--- src/rtl/bus_arbiter.sv ---
// Bus arbiter sharing the memory bus between the CPU pipeline and one external master.
// Hand-offs pass through a no-grant turnaround gap; hold time and device starvation are bounded.
module bus_arbiter #(
  parameter int TURNAROUND   = 1,
  parameter int MAX_HOLD     = 16,
  parameter int STARVE_LIMIT = 8
) (
  input  logic       clk,
  input  logic       reset,
  input  logic       cpu_bus_request,
  input  logic       cpu_break,
  input  logic       dev_req,
  output logic       cpu_grant,
  output logic       dev_grant,
  output logic       pipeline_stall,
  output logic       preempt,
  output logic [1:0] owner
);

  // Request/grant: a requester holds its request level until done; a grant is only
  // valid while the matching state is held, and turnaround states grant nobody.
  typedef enum logic [1:0] {
    S_CPU         = 2'd0,
    S_TURN_TO_DEV = 2'd1,
    S_DEV         = 2'd2,
    S_TURN_TO_CPU = 2'd3
  } state_t;

  localparam logic [3:0] TURN_LAST = 4'(TURNAROUND - 1);
  localparam logic [7:0] HOLD_LAST = 8'(MAX_HOLD - 1);
  localparam logic [7:0] WAIT_LAST = 8'(STARVE_LIMIT - 1);

  state_t     r_state;
  logic [3:0] r_turn_cnt;
  logic [7:0] r_hold_cnt;
  logic [7:0] r_wait_cnt;
  logic       r_preempt;
  logic       r_cpu_grant;
  logic       r_dev_grant;

  always_ff @(posedge clk) begin
    if (!reset) begin
      r_state     <= S_CPU;
      r_turn_cnt  <= 4'd0;
      r_hold_cnt  <= 8'd0;
      r_wait_cnt  <= 8'd0;
      r_preempt   <= 1'b0;
      r_cpu_grant <= 1'b1;
      r_dev_grant <= 1'b0;
    end else begin
      r_preempt <= 1'b0;
      case (r_state)
        S_CPU: begin
          // An idle CPU yields at once; a busy CPU yields once the device has waited long enough.
          if (dev_req && (!cpu_bus_request || r_wait_cnt == WAIT_LAST)) begin
            r_state     <= S_TURN_TO_DEV;
            r_cpu_grant <= 1'b0;
            r_wait_cnt  <= 8'd0;
            r_turn_cnt  <= 4'd0;
          end else if (dev_req) begin
            r_wait_cnt <= r_wait_cnt + 8'd1;
          end else begin
            r_wait_cnt <= 8'd0;
          end
        end
        S_TURN_TO_DEV: begin
          if (!dev_req) begin
            r_state    <= S_TURN_TO_CPU;
            r_turn_cnt <= 4'd0;
          end else if (r_turn_cnt == TURN_LAST) begin
            r_state     <= S_DEV;
            r_dev_grant <= 1'b1;
            r_turn_cnt  <= 4'd0;
            r_hold_cnt  <= 8'd0;
          end else begin
            r_turn_cnt <= r_turn_cnt + 4'd1;
          end
        end
        S_DEV: begin
          // Voluntary release is checked first so a simultaneous drop never reports a preempt.
          if (!dev_req) begin
            r_state     <= S_TURN_TO_CPU;
            r_dev_grant <= 1'b0;
            r_hold_cnt  <= 8'd0;
            r_turn_cnt  <= 4'd0;
          end else if (r_hold_cnt == HOLD_LAST && cpu_bus_request && !cpu_break) begin
            r_state     <= S_TURN_TO_CPU;
            r_dev_grant <= 1'b0;
            r_preempt   <= 1'b1;
            r_hold_cnt  <= 8'd0;
            r_turn_cnt  <= 4'd0;
          end else if (r_hold_cnt != HOLD_LAST) begin
            r_hold_cnt <= r_hold_cnt + 8'd1;
          end
        end
        S_TURN_TO_CPU: begin
          if (r_turn_cnt == TURN_LAST) begin
            r_state     <= S_CPU;
            r_cpu_grant <= 1'b1;
            r_turn_cnt  <= 4'd0;
            r_wait_cnt  <= 8'd0;
          end else begin
            r_turn_cnt <= r_turn_cnt + 4'd1;
          end
        end
        default: begin
          r_state     <= S_CPU;
          r_cpu_grant <= 1'b1;
          r_dev_grant <= 1'b0;
          r_turn_cnt  <= 4'd0;
          r_hold_cnt  <= 8'd0;
          r_wait_cnt  <= 8'd0;
        end
      endcase
    end
  end

  assign cpu_grant      = r_cpu_grant;
  assign dev_grant      = r_dev_grant;
  assign preempt        = r_preempt;
  assign owner          = r_state;
  assign pipeline_stall = cpu_bus_request && !r_cpu_grant;

endmodule
--- config.mk ---
export PLATFORM = asap7
export DESIGN_NAME = bus_arbiter
export DESIGN_NICKNAME = d
export VERILOG_FILES = /design/src/rtl/bus_arbiter.sv
export SDC_FILE = /design/constraint.sdc
export NUM_CORES = 1
export LEC_CHECK = 0
export BUFFER_PORTS_ARGS = -buffer_cell BUFx2_ASAP7_75t_R
export CAP_MARGIN = 20
export CORE_MARGIN = 0.5
export CORE_UTILIZATION = 36
export CORNER = BC
export CTS_CLUSTER_SIZE = 30
export DETAILED_ROUTE_END_ITERATION = 8
export GPL_TIMING_DRIVEN = 0
export SLEW_MARGIN = 0
export SYNTH_ARGS = -nofsm -noshare
export SYNTH_HDL_FRONTEND = slang
export SYNTH_SLANG_ARGS = --single-unit
--- constraint.sdc ---
# times in ps, capacitances in fF
create_clock -name clk -period 170 [get_ports clk]
set_input_delay 34 -clock clk [delete_from_list [all_inputs] [get_ports clk]]
set_output_delay 34 -clock clk [all_outputs]
set_load 0.5 [all_outputs]
### Word-level counts from Yosys, hierarchy flattened

Cells that the tools add are included.

* bits in registers: 25
* bits in latches: 0
* bits in writable memories: 0
* bits in read-only memories: 0
* input bits: 5
* output and inout port bits: 6
* word-level logic and storage cells: 72
* memories: 0

* add/sub/neg operators: 3
* multiply operators: 0
* divide/modulo/power cells: 0
* order comparisons: 0
* equality and inequality tests: 13
* shift-type cells: 0
* multiplexer cells: 30
* bitwise logic cells: 0
* reductions and logical operators: 19

Operators by type and width (count)
* two-way mux 8 bit: 7
* one-hot mux 8 bit (2 select lines): 2
* two-way mux 4 bit: 5
* adder 8 x 1 -> 8 bit (second input constant): 2
* one-hot mux 4 bit (4 select lines): 1
* two-way mux 2 bit: 6
* AND reduction 4 bit: 3
* equality test 8 x 3 -> 1 bit (second input constant): 1
* equality test 8 x 4 -> 1 bit (second input constant): 1
* != test 2 bit (second input constant): 4
* != test 8 x 4 -> 1 bit (second input constant): 1
* one-hot mux 2 bit (4 select lines): 1
* two-way mux 1 bit: 6
* != test 3 bit (second input constant): 2
* AND reduction 3 bit: 2
* adder 4 x 1 -> 4 bit (second input constant): 1
* equality test 2 bit (second input constant): 2
* logical AND 1 bit: 4
* zero test 4 bit: 1
* != test 4 bit (second input constant): 1
* one-hot mux 1 bit (2 select lines): 2
* AND reduction 2 bit: 2
* nonzero test 2 bit: 2
* zero test 1 bit: 3
* 3 further kinds: 3

### Logic depth before layout (Yosys ltp)

Gate-level depths: netlist of run 1.

* depth in word-level cells: 6
* depth in mapped cells: 7
* depth with buffers taken out: 5

### Least setup slack after synthesis of run 1

No wires, ideal clock.

* path kind: reg2reg
* start: reg r_hold_cnt[2] (netlist name)
* end: reg r_cpu_grant, in the netlist cpu_grant
* setup time: 14.2 ps
* arrival: 174.7 ps
* required time: 155.8 ps
* slack: -18.9 ps
* stages on the path, launching flop included: 7
* buffers on the path: 1
* clock period less this slack: 188.9 ps
* path through: DFFHQNx1 > NOR3x1 > AND5x1 > OA33x2 > BUFx3 > AO21x1 > NAND3x1

RTL lines
* to (signal assigned): RTL line 48 `r_cpu_grant <= 1'b1;`
* to (signal assigned): RTL line 57 `r_cpu_grant <= 1'b0;`
* to (signal assigned): RTL line 99 `r_cpu_grant <= 1'b1;`
* to (decl): RTL line 38 `logic r_cpu_grant;`

### Final worst setup path of run 1

* start: reg r_wait_cnt[1]
* end: reg r_wait_cnt[6]

* cells in the longest elaborated chain, start to end: 5

RTL lines
* from (decl): RTL line 36 `logic [7:0] r_wait_cnt;`
* from (signal assigned): RTL line 61 `r_wait_cnt <= r_wait_cnt + 8'd1;`
* parallel branches: the longest is 3 deep, another holds adder 8 x 1 -> 8 bit
* two-way mux 8 bit (*): RTL line 55 `if (dev_req && (!cpu_bus_request || r_wait_cnt == WAIT_LAST)) begin`
* one-hot mux 8 bit (2 select lines) (*): RTL line 52 `case (r_state)`

Mark *: on every way between the ends.
A chain may end at the register's enable or synchronous reset.

==> results.md, run 1 <==
| Group | Quantity | Reported |
|---|---|---|
| sta | Final number of hold-violating endpoints | 0 |
| clock network | TritonCTS clock tree | built |
| sta | Count of final setup violators | 16 |
| route | Number of vias per cell after detailed routing | 6.06 |
| setup path | Critical Path AT | 213 ps |
| power | Int Power | 0.000397 W |
| route | Number of optimization iterations in the first detailed-route pass | 3 |
| final layout | Total non-filler cell area in the finished layout | 27.2 sq um |
| placement | Area after detailed placement | 23.7 sq um |
| setup path | Critical path start-end classification | flop to flop |
| synthesis | Post-Syn Nets | 177 |
| outcome | Violated checks | setup timing |
| synthesis | Syn avg cell area | 0.123 sq um |
| sta | Setup TNS | -79.5 ps |
| final layout | Total number of nets in the final design | 218 |
| setup path | Path depth of the worst reg2reg path | 6 |
| setup path | Beginning of the critical path | r_wait_cnt[1] |
| floorplanning | Die Width | 8.67 um |
| floorplanning | Count of standard-cell rows | 28 |
| power | Leakage component of the power | 19.5 nW |
| power | Psw | 0.000174 W |
| synthesis | Syn Std Cell Area | 21.2 sq um |
| floorplanning | DIE AREA | 75.1 sq um |
| floorplanning | Top-Level Pins | 11 |
| floorplanning | Die height | 8.67 um |
| placement | Final RePlAce weighted congestion | 0.490 |
| route | Average wire per standard cell | 1.50 um |
| min path | Worst hold path class | input port to flop |
| clock network | CTS sink count | 25 |
| power | Proportion of power drawn by flip-flops and latches | 43.1% |
| synthesis | Sequential-to-total area share from yosys stat | 34.4% |
| setup path | Reg-to-reg slack, setup | -12 ps |
| power | Combinational fraction of design power | 32.9% |
| synthesis | Number of synthesized register bits | 25 |
| route | Antenna Nets Post-Route | 0 |
| final layout | Syn-to-layout area delta | 28.5% |
| clock network | Clock transition at path regs | 33 ps |
| synthesis | Warnings from Yosys | 1 |
| clock network | Insertion delay to the later sink of the worst-skew pair | 38 ps |
| sta | Skew final | 3.45 ps |
| power | Clk pwr share | 24.0% |
| sta | Final critical path time including I/O delays and setup | 182 ps |
| final layout | Antenna diode count | 0 |
| setup path | Crit start category | flop |
| clock network | Total of hold buffers inserted after clock tree synthesis | 0 |
| clock network | Number of CTS-inserted buffers | 3 |
| sta | Final Worst Setup Slack | -12.1 ps |
| synthesis | Synth unique cells | 31 |
| sta | Pins over their slew limit | 0 |
| placement | Estimated wirelength of the detail-placed design | 277 um |
| setup path | Critical Path End Type | flop |
| global routing | Overflow left after global routing | 0 |
| route | Count of unresolved DRC violations after routing | 0 |
| global routing | GRT Overall Usage | 6.63% |
| clock network | Clock Tree Root | BUFx2 |
| placement | Count of port buffers added during placement | 8 |
| setup path | Worst setup path end | r_wait_cnt[6] |
| sta | Max-slew headroom | 82.9% |
| outcome | Outcome | finished, violations left |
| setup path | Data required time of the critical path | 200 ps |
| global routing | Maximum number of pins on one net before global-route repair | 15 |
| setup path | Reg-to-reg critical path endpoint | r_wait_cnt[6] |
| sta | Setup repair after global routing missed its margin | true |
| sta | Worst slew pin tran | 54.6 ps |
| final layout | Fraction of final layout cells with drive strength greater than 1 | 44.8% |
| route | Total wire length after detailed routing | 403 um |
| power | Power per standard cell area | 21,000 mW/mm^2 |
| clock network | Number of buffers on the longest clock path | 2 |
| global routing | Number of global-route vias before repair | 1,587 |
| setup path | Crit path max fanout | 5 |
| power | Design Power | 0.000571 W |
| sta | Period utilization | 107% |
| run | Max-cap violation count | 0 |
| final layout | Core utilization of the finished layout | 47.3% |
| floorplanning | Area of the core region | 57.6 sq um |
| route | DR vias | 1,624 |
| route | Number of violations reported at the end of detailed-routing iteration 0 | 20 |
| power | Net switching fraction of the power | 30.4% |
| clock network | Max H-tree Level | 1 |
| global routing | Global-route wire length before repair | 662 um |
| synthesis | Instance count of the mapped netlist | 172 |
| sta | Max frequency | 5490 MHz |
| setup path | Critical R2R Launch | r_wait_cnt[1] |
| floorplanning | Effective utilization at floorplan | 36.8% |
| power | Maximum resistive drop on vdd | 4.89 mV |
[flip-flops by register name (all words and copies together), names as in the netlist]
| name | flops |
|---|---|
| preempt | 1 |
| r_wait_cnt | 8 |
| r_hold_cnt | 8 |
| owner | 2 |
| r_turn_cnt | 4 |
| cpu_grant | 1 |
| dev_grant | 1 |
[critical path, stage by stage (launching register included)]
cell and delay, ps:
DFFHQNx1 39, BUFx3 18, OR3x1 26, OR3x1 27, OR3x1 26, XOR2x2 25, AND2x2 14
[power groups by stage]
stage               registers, W  logic [W]  clock network [W]
global placement        0.000255   0.000153                  0
floorplan               0.000254   0.000133                  0
global route            0.000247   0.000195           0.000144
finish                  0.000246   0.000188           0.000137
detailed placement      0.000255   0.000154                  0
CTS                     0.000246   0.000175           0.000138
[final cells by class]
| cell class | instances | area, sq um |
|---|---|---|
| fill | 315 | 30.4 |
| multi-input combinational | 119 | 12.7 |
| sequential | 25 | 7.33 |
| timing repair buffer | 38 | 3.27 |
| tap | 56 | 1.63 |
| buffer | 9 | 0.977 |
| inverter | 17 | 0.831 |
| clock buffer | 4 | 0.452 |
[cells by family after synthesis]
logic type	Yosys count	synth area share (%)
AOI/OAI and AO/OA	45	23.2
xor gates and xnor gates	2	1.52
buffers and inverters	28	8.26
DFF	25	34.4
and+or+nand+nor	72	32.6
[metrics by stage]
step                hold WS (ps)  setup slack (ps)  std cells
global route                16.1             -14.3        268
detailed placement          48.3             -21.5        236
floorplan                   44.9             -13.0        172
global placement            47.0             -20.4        236
CTS                         16.7             -12.8        260
finish                      17.2             -12.1        268
[timing repair]
item	4_1_cts	5_1_grt
endpoints found under the setup margin	19	18
setup buffers	21	9
pin swaps	15	14
resized for setup	9	7
[cell usage in the layout (no fill, tap or decap), drive strengths merged, types with 2 or more instances in the layout]
master	synthesis	routed
BUF	11	51
DFFHQN	25	25
INV	17	17
AND3	16	16
AO21	12	12
NAND2	11	11
OAI21	10	10
NOR2	9	9
AND2	9	9
OR3	8	8
OA21	7	7
AOI21	5	5
OA211	5	5
OR2	4	4
AND4	4	4
AND5	4	4
NAND3	3	3
AO32	3	3
NOR3	2	2
[synth_stat cells, drive strengths merged]
cell type	instances	area share (%)
OA211	5	2.8
OR5	1	0.55
XOR2	1	0.76
OA33	1	0.69
NAND2	11	4.5
BUF	11	4.5
OR4	1	0.48
NOR2	9	3.7
OAI21	10	5.5
AND4	4	2.0
AND2	9	3.7
AO32	3	1.7
DFFHQN	25	34
AND3	16	6.6
OR3	8	3.3
NAND3	3	2.3
NOR3	2	1.5
OR2	4	1.7
INV	17	3.7
OA21	7	3.4
AO221	1	0.69
AOI211	1	0.83
AND5	4	2.2
XNOR2	1	0.76
AO21	12	5.0
AOI21	5	2.8
[worst min-delay path by stage]
stage               startpoint            end  slack, ps  depth (start not counted)
2_1_floorplan        cpu_break        preempt         45                          2
3_3_place_gp     r_hold_cnt[6]  r_hold_cnt[6]         47                          2
3_5_place_dp     r_hold_cnt[6]  r_hold_cnt[6]         48                          2
4_1_cts        cpu_bus_request        preempt         17                          2
5_1_grt        cpu_bus_request        preempt         16                          2
6_report       cpu_bus_request        preempt         17                          2
[per-layer routing]
metal / global-route usage [%] / routed length (um)
M7: 0 / 0
M6: 0 / 0
M5: 1.64 / 8
M4: 1.41 / 15
M3: 14.8 / 223
M2: 13.9 / 155
No activity file was read; power rests on OpenSTA's default activity.
==> run 2: changes to the inputs <==
- ABC_AREA: unset -> 1
- HOLD_SLACK_MARGIN: unset -> 15.0
==> run 2 against run 1 <==
Register-to-register slack improved by 12 ps. Utilization shrank 0.38 points. First-iteration DRC count is 85% lower. Clock skew decreased by 0.093 ps. Via count increased by 9.5%. Sequential power grew 14%. The run now ends clean. Critical path depth rose by 3. Cell count increased by 16%. Largest power group is now combinational logic. Global-route usage down 0.38 points. Flip-flop and latch count unchanged. Setup slack improved by 12 ps.
==> results.md, run 2 <==
| Group | Quantity | Reported | Change |
|---|---|---|---|
| outcome | Outcome | finished clean |  |
| placement | Estimated wirelength of the detail-placed design | 298 um | +7.7% |
| final layout | Number of filler instances in the final layout | 336 | +6.7% |
| clock network | Number of buffers on the longest clock path | 2 | unchanged |
| synthesis | Cell types with the highest counts after synthesis | INVx1 (29), DFFHQNx1 (25), AOI21x1 (24) |  |
| sta | Final critical path time including I/O delays and setup | 170 ps | -12.5 ps |
| global routing | Overflow left after global routing | 0 | unchanged |
| synthesis | Synth unique cells | 29 | -6.5% |
| setup path | Crit path max fanout | 5 | unchanged |
| final layout | Multi-input combinational cell area | 16.1 sq um | +26% |
| sta | Worst slew pin tran | 71.3 ps | +16.7 ps |
| final layout | Syn-to-layout area delta | 25.0% |  |
| clock network | CTS sink count | 25 | unchanged |
| min path | Hold path cells | 4 | +2 |
| sta | Skew final | 3.36 ps | -0.0931 ps |
| power | Maximum resistive drop on vdd | 5.96 mV | +22% |
| power | Power per standard cell area | 26,100 mW/mm^2 | +25% |
| route | Antenna Nets Post-Route | 0 | unchanged |
| global routing | Global-route wire length before repair | 696 um | +5.1% |
| floorplanning | Top-Level Pins | 11 | unchanged |
| setup path | Crit start category | flop |  |
| sta | Setup TNS | 0 ps | +79.5 ps |
| route | M4 routed WL | 15 um | unchanged |
| synthesis | Fraction of synthesized cell area taken by the top area cell type | 28.9% | -5.6 points |
| synthesis | Top cells by area in the synthesized netlist | DFFHQNx1 (29%), AOI21x1 (11%), OAI21x1 (9.2%) |  |
| route | DR vias | 1,779 | +9.5% |
| synthesis | Warnings from Yosys | 1 | unchanged |
| placement | Final RePlAce weighted congestion | 0.516 | +5.4% |
| clock network | Max H-tree Level | 1 | unchanged |
| setup path | Path depth of the worst reg2reg path | 9 | +3 |
| floorplanning | Area of the core region | 67.4 sq um | +17% |
| synthesis | Post-Syn Nets | 206 | +16% |
| final layout | Biggest regs | r_hold_cnt (8), r_wait_cnt (8), r_turn_cnt (4) |  |
| route | Number of violations reported at the end of detailed-routing iteration 0 | 3 | -85% |
| clock network | TritonCTS clock tree | built |  |
| final layout | Total number of nets in the final design | 256 | +17% |
| synthesis | Syn Std Cell Area | 25.3 sq um | +19% |
| synthesis | Syn avg cell area | 0.126 sq um | +2.1% |
| global routing | Number of global-route vias before repair | 1,557 | -1.9% |
| run | Max-cap violation count | 0 | unchanged |
| final layout | Register area | 7.30 sq um | -0.40% |
| min path | Worst hold path class | input port to flop |  |
| power | Leakage component of the power | 20.9 nW | +7.5% |
| route | DR WL M3 | 203 um | -9.0% |
| sta | Period utilization | 99.8% | -7.3 points |
| route | Number of vias per cell after detailed routing | 5.74 | -5.3% |
| floorplanning | Die height | 9.38 um | +8.2% |
| synthesis | Instance count of the mapped netlist | 201 | +17% |
| setup path | Reg-to-reg slack, setup | 0.4 ps | +12 ps |
| setup path | Data required time of the critical path | 198 ps | -2 ps |
| setup path | Critical R2R Launch | r_hold_cnt[1] |  |
| sta | Max frequency | 5900 MHz | +7.4% |
| floorplanning | Count of standard-cell rows | 30 | +7.1% |
| synthesis | Most common cell in the synthesized netlist | INVx1 |  |
| synthesis | Synth async-reset ratio | 0% | unchanged |
| min path | Hold Crit Endpoint | owner[1] |  |
| floorplanning | DIE AREA | 87.9 sq um | +17% |
| route | Count of unresolved DRC violations after routing | 0 | unchanged |
| power | Design Power | 0.000825 W | +45% |
| synthesis | Number of synthesized register bits | 25 | unchanged |
| final layout | Antenna diode count | 0 | unchanged |
| clock network | Clock Tree Root | BUFx2 |  |
| setup path | Reg-to-reg critical path endpoint | r_turn_cnt[1] |  |
| synthesis | Dominant register cell in the synthesized netlist | DFFHQNx1 |  |
| floorplanning | Effective utilization at floorplan | 37.5% | +0.73 points |
| floorplanning | Die Width | 9.38 um | +8.2% |
| min path | Beginning of the worst hold path | reset |  |
| setup path | Critical path start-end classification | flop to flop |  |
| synthesis | Cell type contributing the most total cell area after synthesis | DFFHQNx1 |  |
| sta | Setup repair after global routing missed its margin | true |  |
| synthesis | Sequential-to-total area share from yosys stat | 28.9% | -5.6 points |
| setup path | Critical Path AT | 198 ps | -15 ps |
| sta | Count of final setup violators | 0 | -16 |
| route | Total wire length after detailed routing | 428 um | +6.2% |
| route | Wire length on M2 | 201 um | +30% |
| final layout | Fraction of final layout cells with drive strength greater than 1 | 38.4% | -6.4 points |
| placement | Count of port buffers added during placement | 9 | +1 |
| sta | Pins over their slew limit | 0 | unchanged |
| route | Average wire per standard cell | 1.38 um | -8.2% |
| clock network | Clock transition at path regs | 32 ps | about the same |
| final layout | Most common library cell in the layout ignoring fill and taps | BUFx3 |  |
| setup path | Critical Path End Type | flop |  |
| clock network | Insertion delay to the later sink of the worst-skew pair | 37 ps | about the same |
| global routing | GRT Overall Usage | 6.26% | -0.38 points |
| clock network | Number of CTS-inserted buffers | 3 | unchanged |
| route | Number of optimization iterations in the first detailed-route pass | 2 | -1 |
| sta | Final number of hold-violating endpoints | 0 | unchanged |
| final layout | Commonest cells after routing, fill and taps aside | BUFx3 (34), INVx1 (28), AOI21x1 (24), DFFHQNx1 (24), OAI21x1 (20) |  |
| global routing | Maximum number of pins on one net before global-route repair | 14 | -1 |
| sta | Max-slew headroom | 77.7% | -5.2 points |
## run 2: cell types whose count changed in the layout (fill, tap and decap cells not counted), sizes merged, moves of 14 or more
cell and change:
AND3 -14, AOI21 +19, INV +16, NAND2 +17, NOR2 +14
## run 2: power breakdown
group,switching [W],total [W],internal (W)
combinational,0.000255,0.000443,0.000188
sequential,0.0000163,0.000280,0.000264
clock,0.0000703,0.000102,0.0000317
total,0.000341,0.000825,0.000484
## run 2: logic make-up (layout without fill, tap and decap cells)
| kind of cell | Yosys count | after routing | share of synthesized area (%) |
|---|---|---|---|
| and+or+nand+nor | 71 | 71 | 30.1 |
| AOI/OAI and AO/OA | 55 | 55 | 25.0 |
| buffers and inverters | 39 | 88 | 9.00 |
| DFF | 25 | 25 | 28.9 |
| xor gates and xnor gates | 11 | 11 | 6.98 |
## run 2: cell type report
type                       count  share of cell area, %
timing repair buffer          45                   12.2
inverter                      33                   4.99
multi-input combinational    137                   50.9
tap                           60                   5.54
buffer                         6                   2.35
clock buffer                   4                  0.923
sequential                    25                   23.1
## run 2: repair_timing
item,in CTS,in global routing
hold buffers,1,0
pin swaps,11,24
endpoints found under the setup margin,22,19
resized for setup,4,7
cloned,1,0
setup buffers,12,22
endpoints found under the hold margin,3,0
## run 2: per-layer routing
| metal | vias up | part of all wire (%) | GRT usage [%] |
|---|---|---|---|
| M7 | - | 0 | 0 |
| M6 | 0 | 0 | 0 |
| M5 | 0 | 1.9 | 1.96 |
| M4 | 9 | 3.5 | 0.939 |
| M3 | 49 | 47 | 11.6 |
| M2 | 982 | 47 | 15.9 |
| M1 | 739 | - | - |
## run 2: worst max-delay path: stages, from the launching register on
cell,delay [ps]
DFFHQNx1,49
NOR2x2,15
NAND2x2,12
INVx3,8
NAND2x2,13
OAI21x1,13
INVx3,13
BUFx6f,18
OAI21x1,8
AOI21x1,9
## run 2: how the worst max path moves through the flow
stage	slack, ps	end	startpoint
6_report	0.4	r_turn_cnt[1]	r_hold_cnt[1]
5_1_grt	-6	r_turn_cnt[1]	r_hold_cnt[2]
4_1_cts	-4	r_turn_cnt[1]	r_hold_cnt[3]
3_5_place_dp	-26	r_turn_cnt[2]	r_hold_cnt[0]
3_3_place_gp	-25	r_turn_cnt[2]	r_hold_cnt[0]
2_1_floorplan	-11	r_hold_cnt[7]	r_hold_cnt[0]
## run 2: per-stage QoR
stage	area (sq um)	utilization (%)	setup WS, ps	hold slack (ps)	std cells
after floorplan	25.3	-	-11.3	44.6	201
after global placement	27.7	41.2	-24.9	46.4	270
after detailed placement	27.7	41.2	-25.6	46.7	270
after CTS	29.3	43.5	-4.01	24.3	288
after global routing	31.6	46.9	-5.78	25.0	310
final	31.6	46.9	0.404	24.9	310
==> run 3: changes to the inputs <==
- CTS_BUF_LIST: unset -> BUFx8_ASAP7_75t_R
- GPL_TIMING_DRIVEN: 0 -> unset
- SKIP_CTS_REPAIR_TIMING: unset -> 1
==> run 3 against run 2 <==
Global-route usage down 0.17 points. Worst hold slack worse by 6.2 ps. Combinational power grew 1%. Non-clock buffer count shrank 1. Wire length decreased by 8.9%. Clock skew shrank 1.2 ps. Design area down 0.88%. First-iteration DRC count grew to 3.3 times the previous value. Critical path type unchanged. Highest routed layer unchanged.
==> results.md, run 3 (synthesis gave the netlist of run 2 again) <==
| Group | Quantity | Reported | Change |
|---|---|---|---|
| setup path | Slowest stage delay, CP | 49 ps | about the same |
| setup path | Crit start category | flop |  |
| final layout | Biggest regs | r_hold_cnt (8), r_wait_cnt (8), r_turn_cnt (4) |  |
| power | Power per standard cell area | 28,900 mW/mm^2 | +10% |
| global routing | Number of global-route vias before repair | 1,620 | +4.0% |
| run | Max-cap violation count | 0 | unchanged |
| global routing | GRT Overall Usage | 6.09% | -0.17 points |
| setup path | Data required time of the critical path | 196 ps | -3 ps |
| setup path | Crit path max fanout | 5 | unchanged |
| sta | Skew final | 2.12 ps | -1.24 ps |
| sta | Max-slew headroom | 83.8% | +6.0 points |
| setup path | Critical Path End Type | flop |  |
| final layout | Most common library cell in the layout ignoring fill and taps | BUFx3 |  |
| sta | Count of final setup violators | 0 | unchanged |
| setup path | Critical path start-end classification | flop to flop |  |
| sta | Setup repair after global routing missed its margin | true |  |
| setup path | Worst-path cell chain | NAND2x2 > NOR2x2 > AOI21x1 > INVx4 > OAI21x1 > NAND2x2 > AOI211x1 |  |
| final layout | Total non-filler cell area in the finished layout | 31.3 sq um | -0.88% |
| sta | Max frequency | 5960 MHz | +1.1% |
| outcome | Outcome | finished clean |  |
| sta | Final critical path time including I/O delays and setup | 168 ps | -1.83 ps |
| route | Number of violations reported at the end of detailed-routing iteration 0 | 10 | +7 |
| route | Average wire per standard cell | 1.26 um | -8.6% |
| clock network | Max H-tree Level | 1 | unchanged |
| clock network | Number of CTS-inserted buffers | 3 | unchanged |
| sta | Period utilization | 98.7% | -1.1 points |
| floorplanning | Area of the core region | 67.4 sq um | unchanged |
| route | Total wire length after detailed routing | 390 um | -8.9% |
| final layout | Commonest cells after routing, fill and taps aside | BUFx3 (39), INVx1 (29), AOI21x1 (24) |  |
| route | DR vias | 1,648 | -7.4% |
| placement | Final RePlAce weighted congestion | 0.530 | +2.7% |
| route | Number of optimization iterations in the first detailed-route pass | 2 | unchanged |
| clock network | Number of buffers on the longest clock path | 2 | unchanged |
| final layout | Total number of nets in the final design | 255 | -0.39% |
| setup path | Crit path max-delay cell type | DFFHQNx1 |  |
| global routing | Global-route wire length before repair | 689 um | -1.0% |
| placement | Worst setup timing slack at the placement stage | -0.803 ps | +24.8 ps |
| route | Number of vias per cell after detailed routing | 5.33 | -7.1% |
| floorplanning | Die Width | 9.38 um | unchanged |
| clock network | TritonCTS clock tree | built |  |
| floorplanning | DIE AREA | 87.9 sq um | unchanged |
| floorplanning | Count of standard-cell rows | 30 | unchanged |
| final layout | Fraction of final layout cells with drive strength greater than 1 | 35.7% | -2.7 points |
| placement | Count of port buffers added during placement | 10 | +1 |
| power | Leakage component of the power | 20.5 nW | -2.0% |
| floorplanning | Effective utilization at floorplan | 37.5% | unchanged |
| global routing | Overflow left after global routing | 0 | unchanged |
| clock network | Clock transition at path regs | 16 ps | -17 ps |
| sta | Worst slew pin tran | 51.9 ps | -19.3 ps |
| clock network | Insertion delay to the later sink of the worst-skew pair | 36 ps | about the same |
| route | Antenna Nets Post-Route | 0 | unchanged |
| setup path | Crit-path most repeated cell | NAND2x2 |  |
| clock network | Clock Tree Root | BUFx8 |  |
| floorplanning | Top-Level Pins | 11 | unchanged |
| sta | Final Worst Setup Slack | 2.24 ps | +1.83 ps |
| sta | Pins over their slew limit | 0 | unchanged |
| min path | Worst hold path class | input port to flop |  |
| final layout | Core utilization of the finished layout | 46.5% | -0.41 points |
| final layout | Syn-to-layout area delta | 23.9% |  |
| setup path | Critical Path AT | 193 ps | -5 ps |
| power | Maximum resistive drop on vdd | 8.05 mV | +35% |
| route | Count of unresolved DRC violations after routing | 0 | unchanged |
| floorplanning | Die height | 9.38 um | unchanged |
| placement | Estimated wirelength of the detail-placed design | 317 um | +6.4% |
| global routing | Maximum number of pins on one net before global-route repair | 16 | +2 |
| clock network | CTS sink count | 25 | unchanged |
| placement | Area after detailed placement | 30.1 sq um | +8.6% |
| final layout | Antenna diode count | 0 | unchanged |
| sta | Final number of hold-violating endpoints | 0 | unchanged |
run 3: cell count changes in the layout (fill, tap and decap cells not counted), sizes merged:
cell / change
BUF: -2
INV: +1
run 3: power breakdown:
part / internal, W / total (W) / switching (W)
sequential: 0.000266 / 0.000292 / 0.0000263
clock: 0.0000842 / 0.000164 / 0.0000799
combinational: 0.000209 / 0.000448 / 0.000239
total: 0.000559 / 0.000904 / 0.000345
run 3: area by class of cell:
class | instances | area, sq um
clock inverter | 1 | 0.0875
inverter | 33 | 1.57
sequential | 25 | 7.32
fill | 368 | 36.1
multi-input combinational | 137 | 15.8
clock buffer | 3 | 0.525
timing repair buffer | 50 | 4.29
tap | 60 | 1.75
run 3: routing by layer:
layer | vias up | share of wire (%) | global-route usage, % | wire [um]
M1 | 737 | - | - | -
M2 | 873 | 45 | 14.5 | 175
M3 | 32 | 49 | 12.1 | 193
M4 | 6 | 3.8 | 1.60 | 15
M5 | 0 | 1.5 | 1.22 | 6
M6 | 0 | 0 | 0 | 0
M7 | - | 0 | 0 | 0
run 3: worst max-delay path, delay by kind of cell (launching register included):
kind / cells / cell delay [ps]
buffers and inverters: 1 / 10
AOI/OAI and AO/OA: 3 / 52
and+or+nand+nor: 3 / 44
DFF: 1 / 49
run 3: per-stage QoR:
step / total power, W / cells / TNS (ps) / hold WS [ps]
final: 0.000904 / 309 / 0 / 18.7
after global routing: 0.000933 / 309 / -9.99 / 19.2
after CTS: 0.000869 / 303 / 0 / 17.6
after detailed placement: 0.000709 / 299 / -0.803 / 46.7
after global placement: 0.000710 / 299 / -1.35 / 45.9
after floorplan: 0.000608 / 201 / -136 / 44.6
run 3: final timing paths:
| path | slack [ps] | end | start | cells after the start |
|---|---|---|---|---|
| setup / recovery | 2 | r_wait_cnt[6] | r_turn_cnt[3] | 7 |
| hold / removal | 19 | r_wait_cnt[0] | reset | 3 |
| setup reg to reg | 2 | r_wait_cnt[6] | r_turn_cnt[3] | 7 |
| hold reg to reg | 46 | dev_grant | dev_grant | 2 |
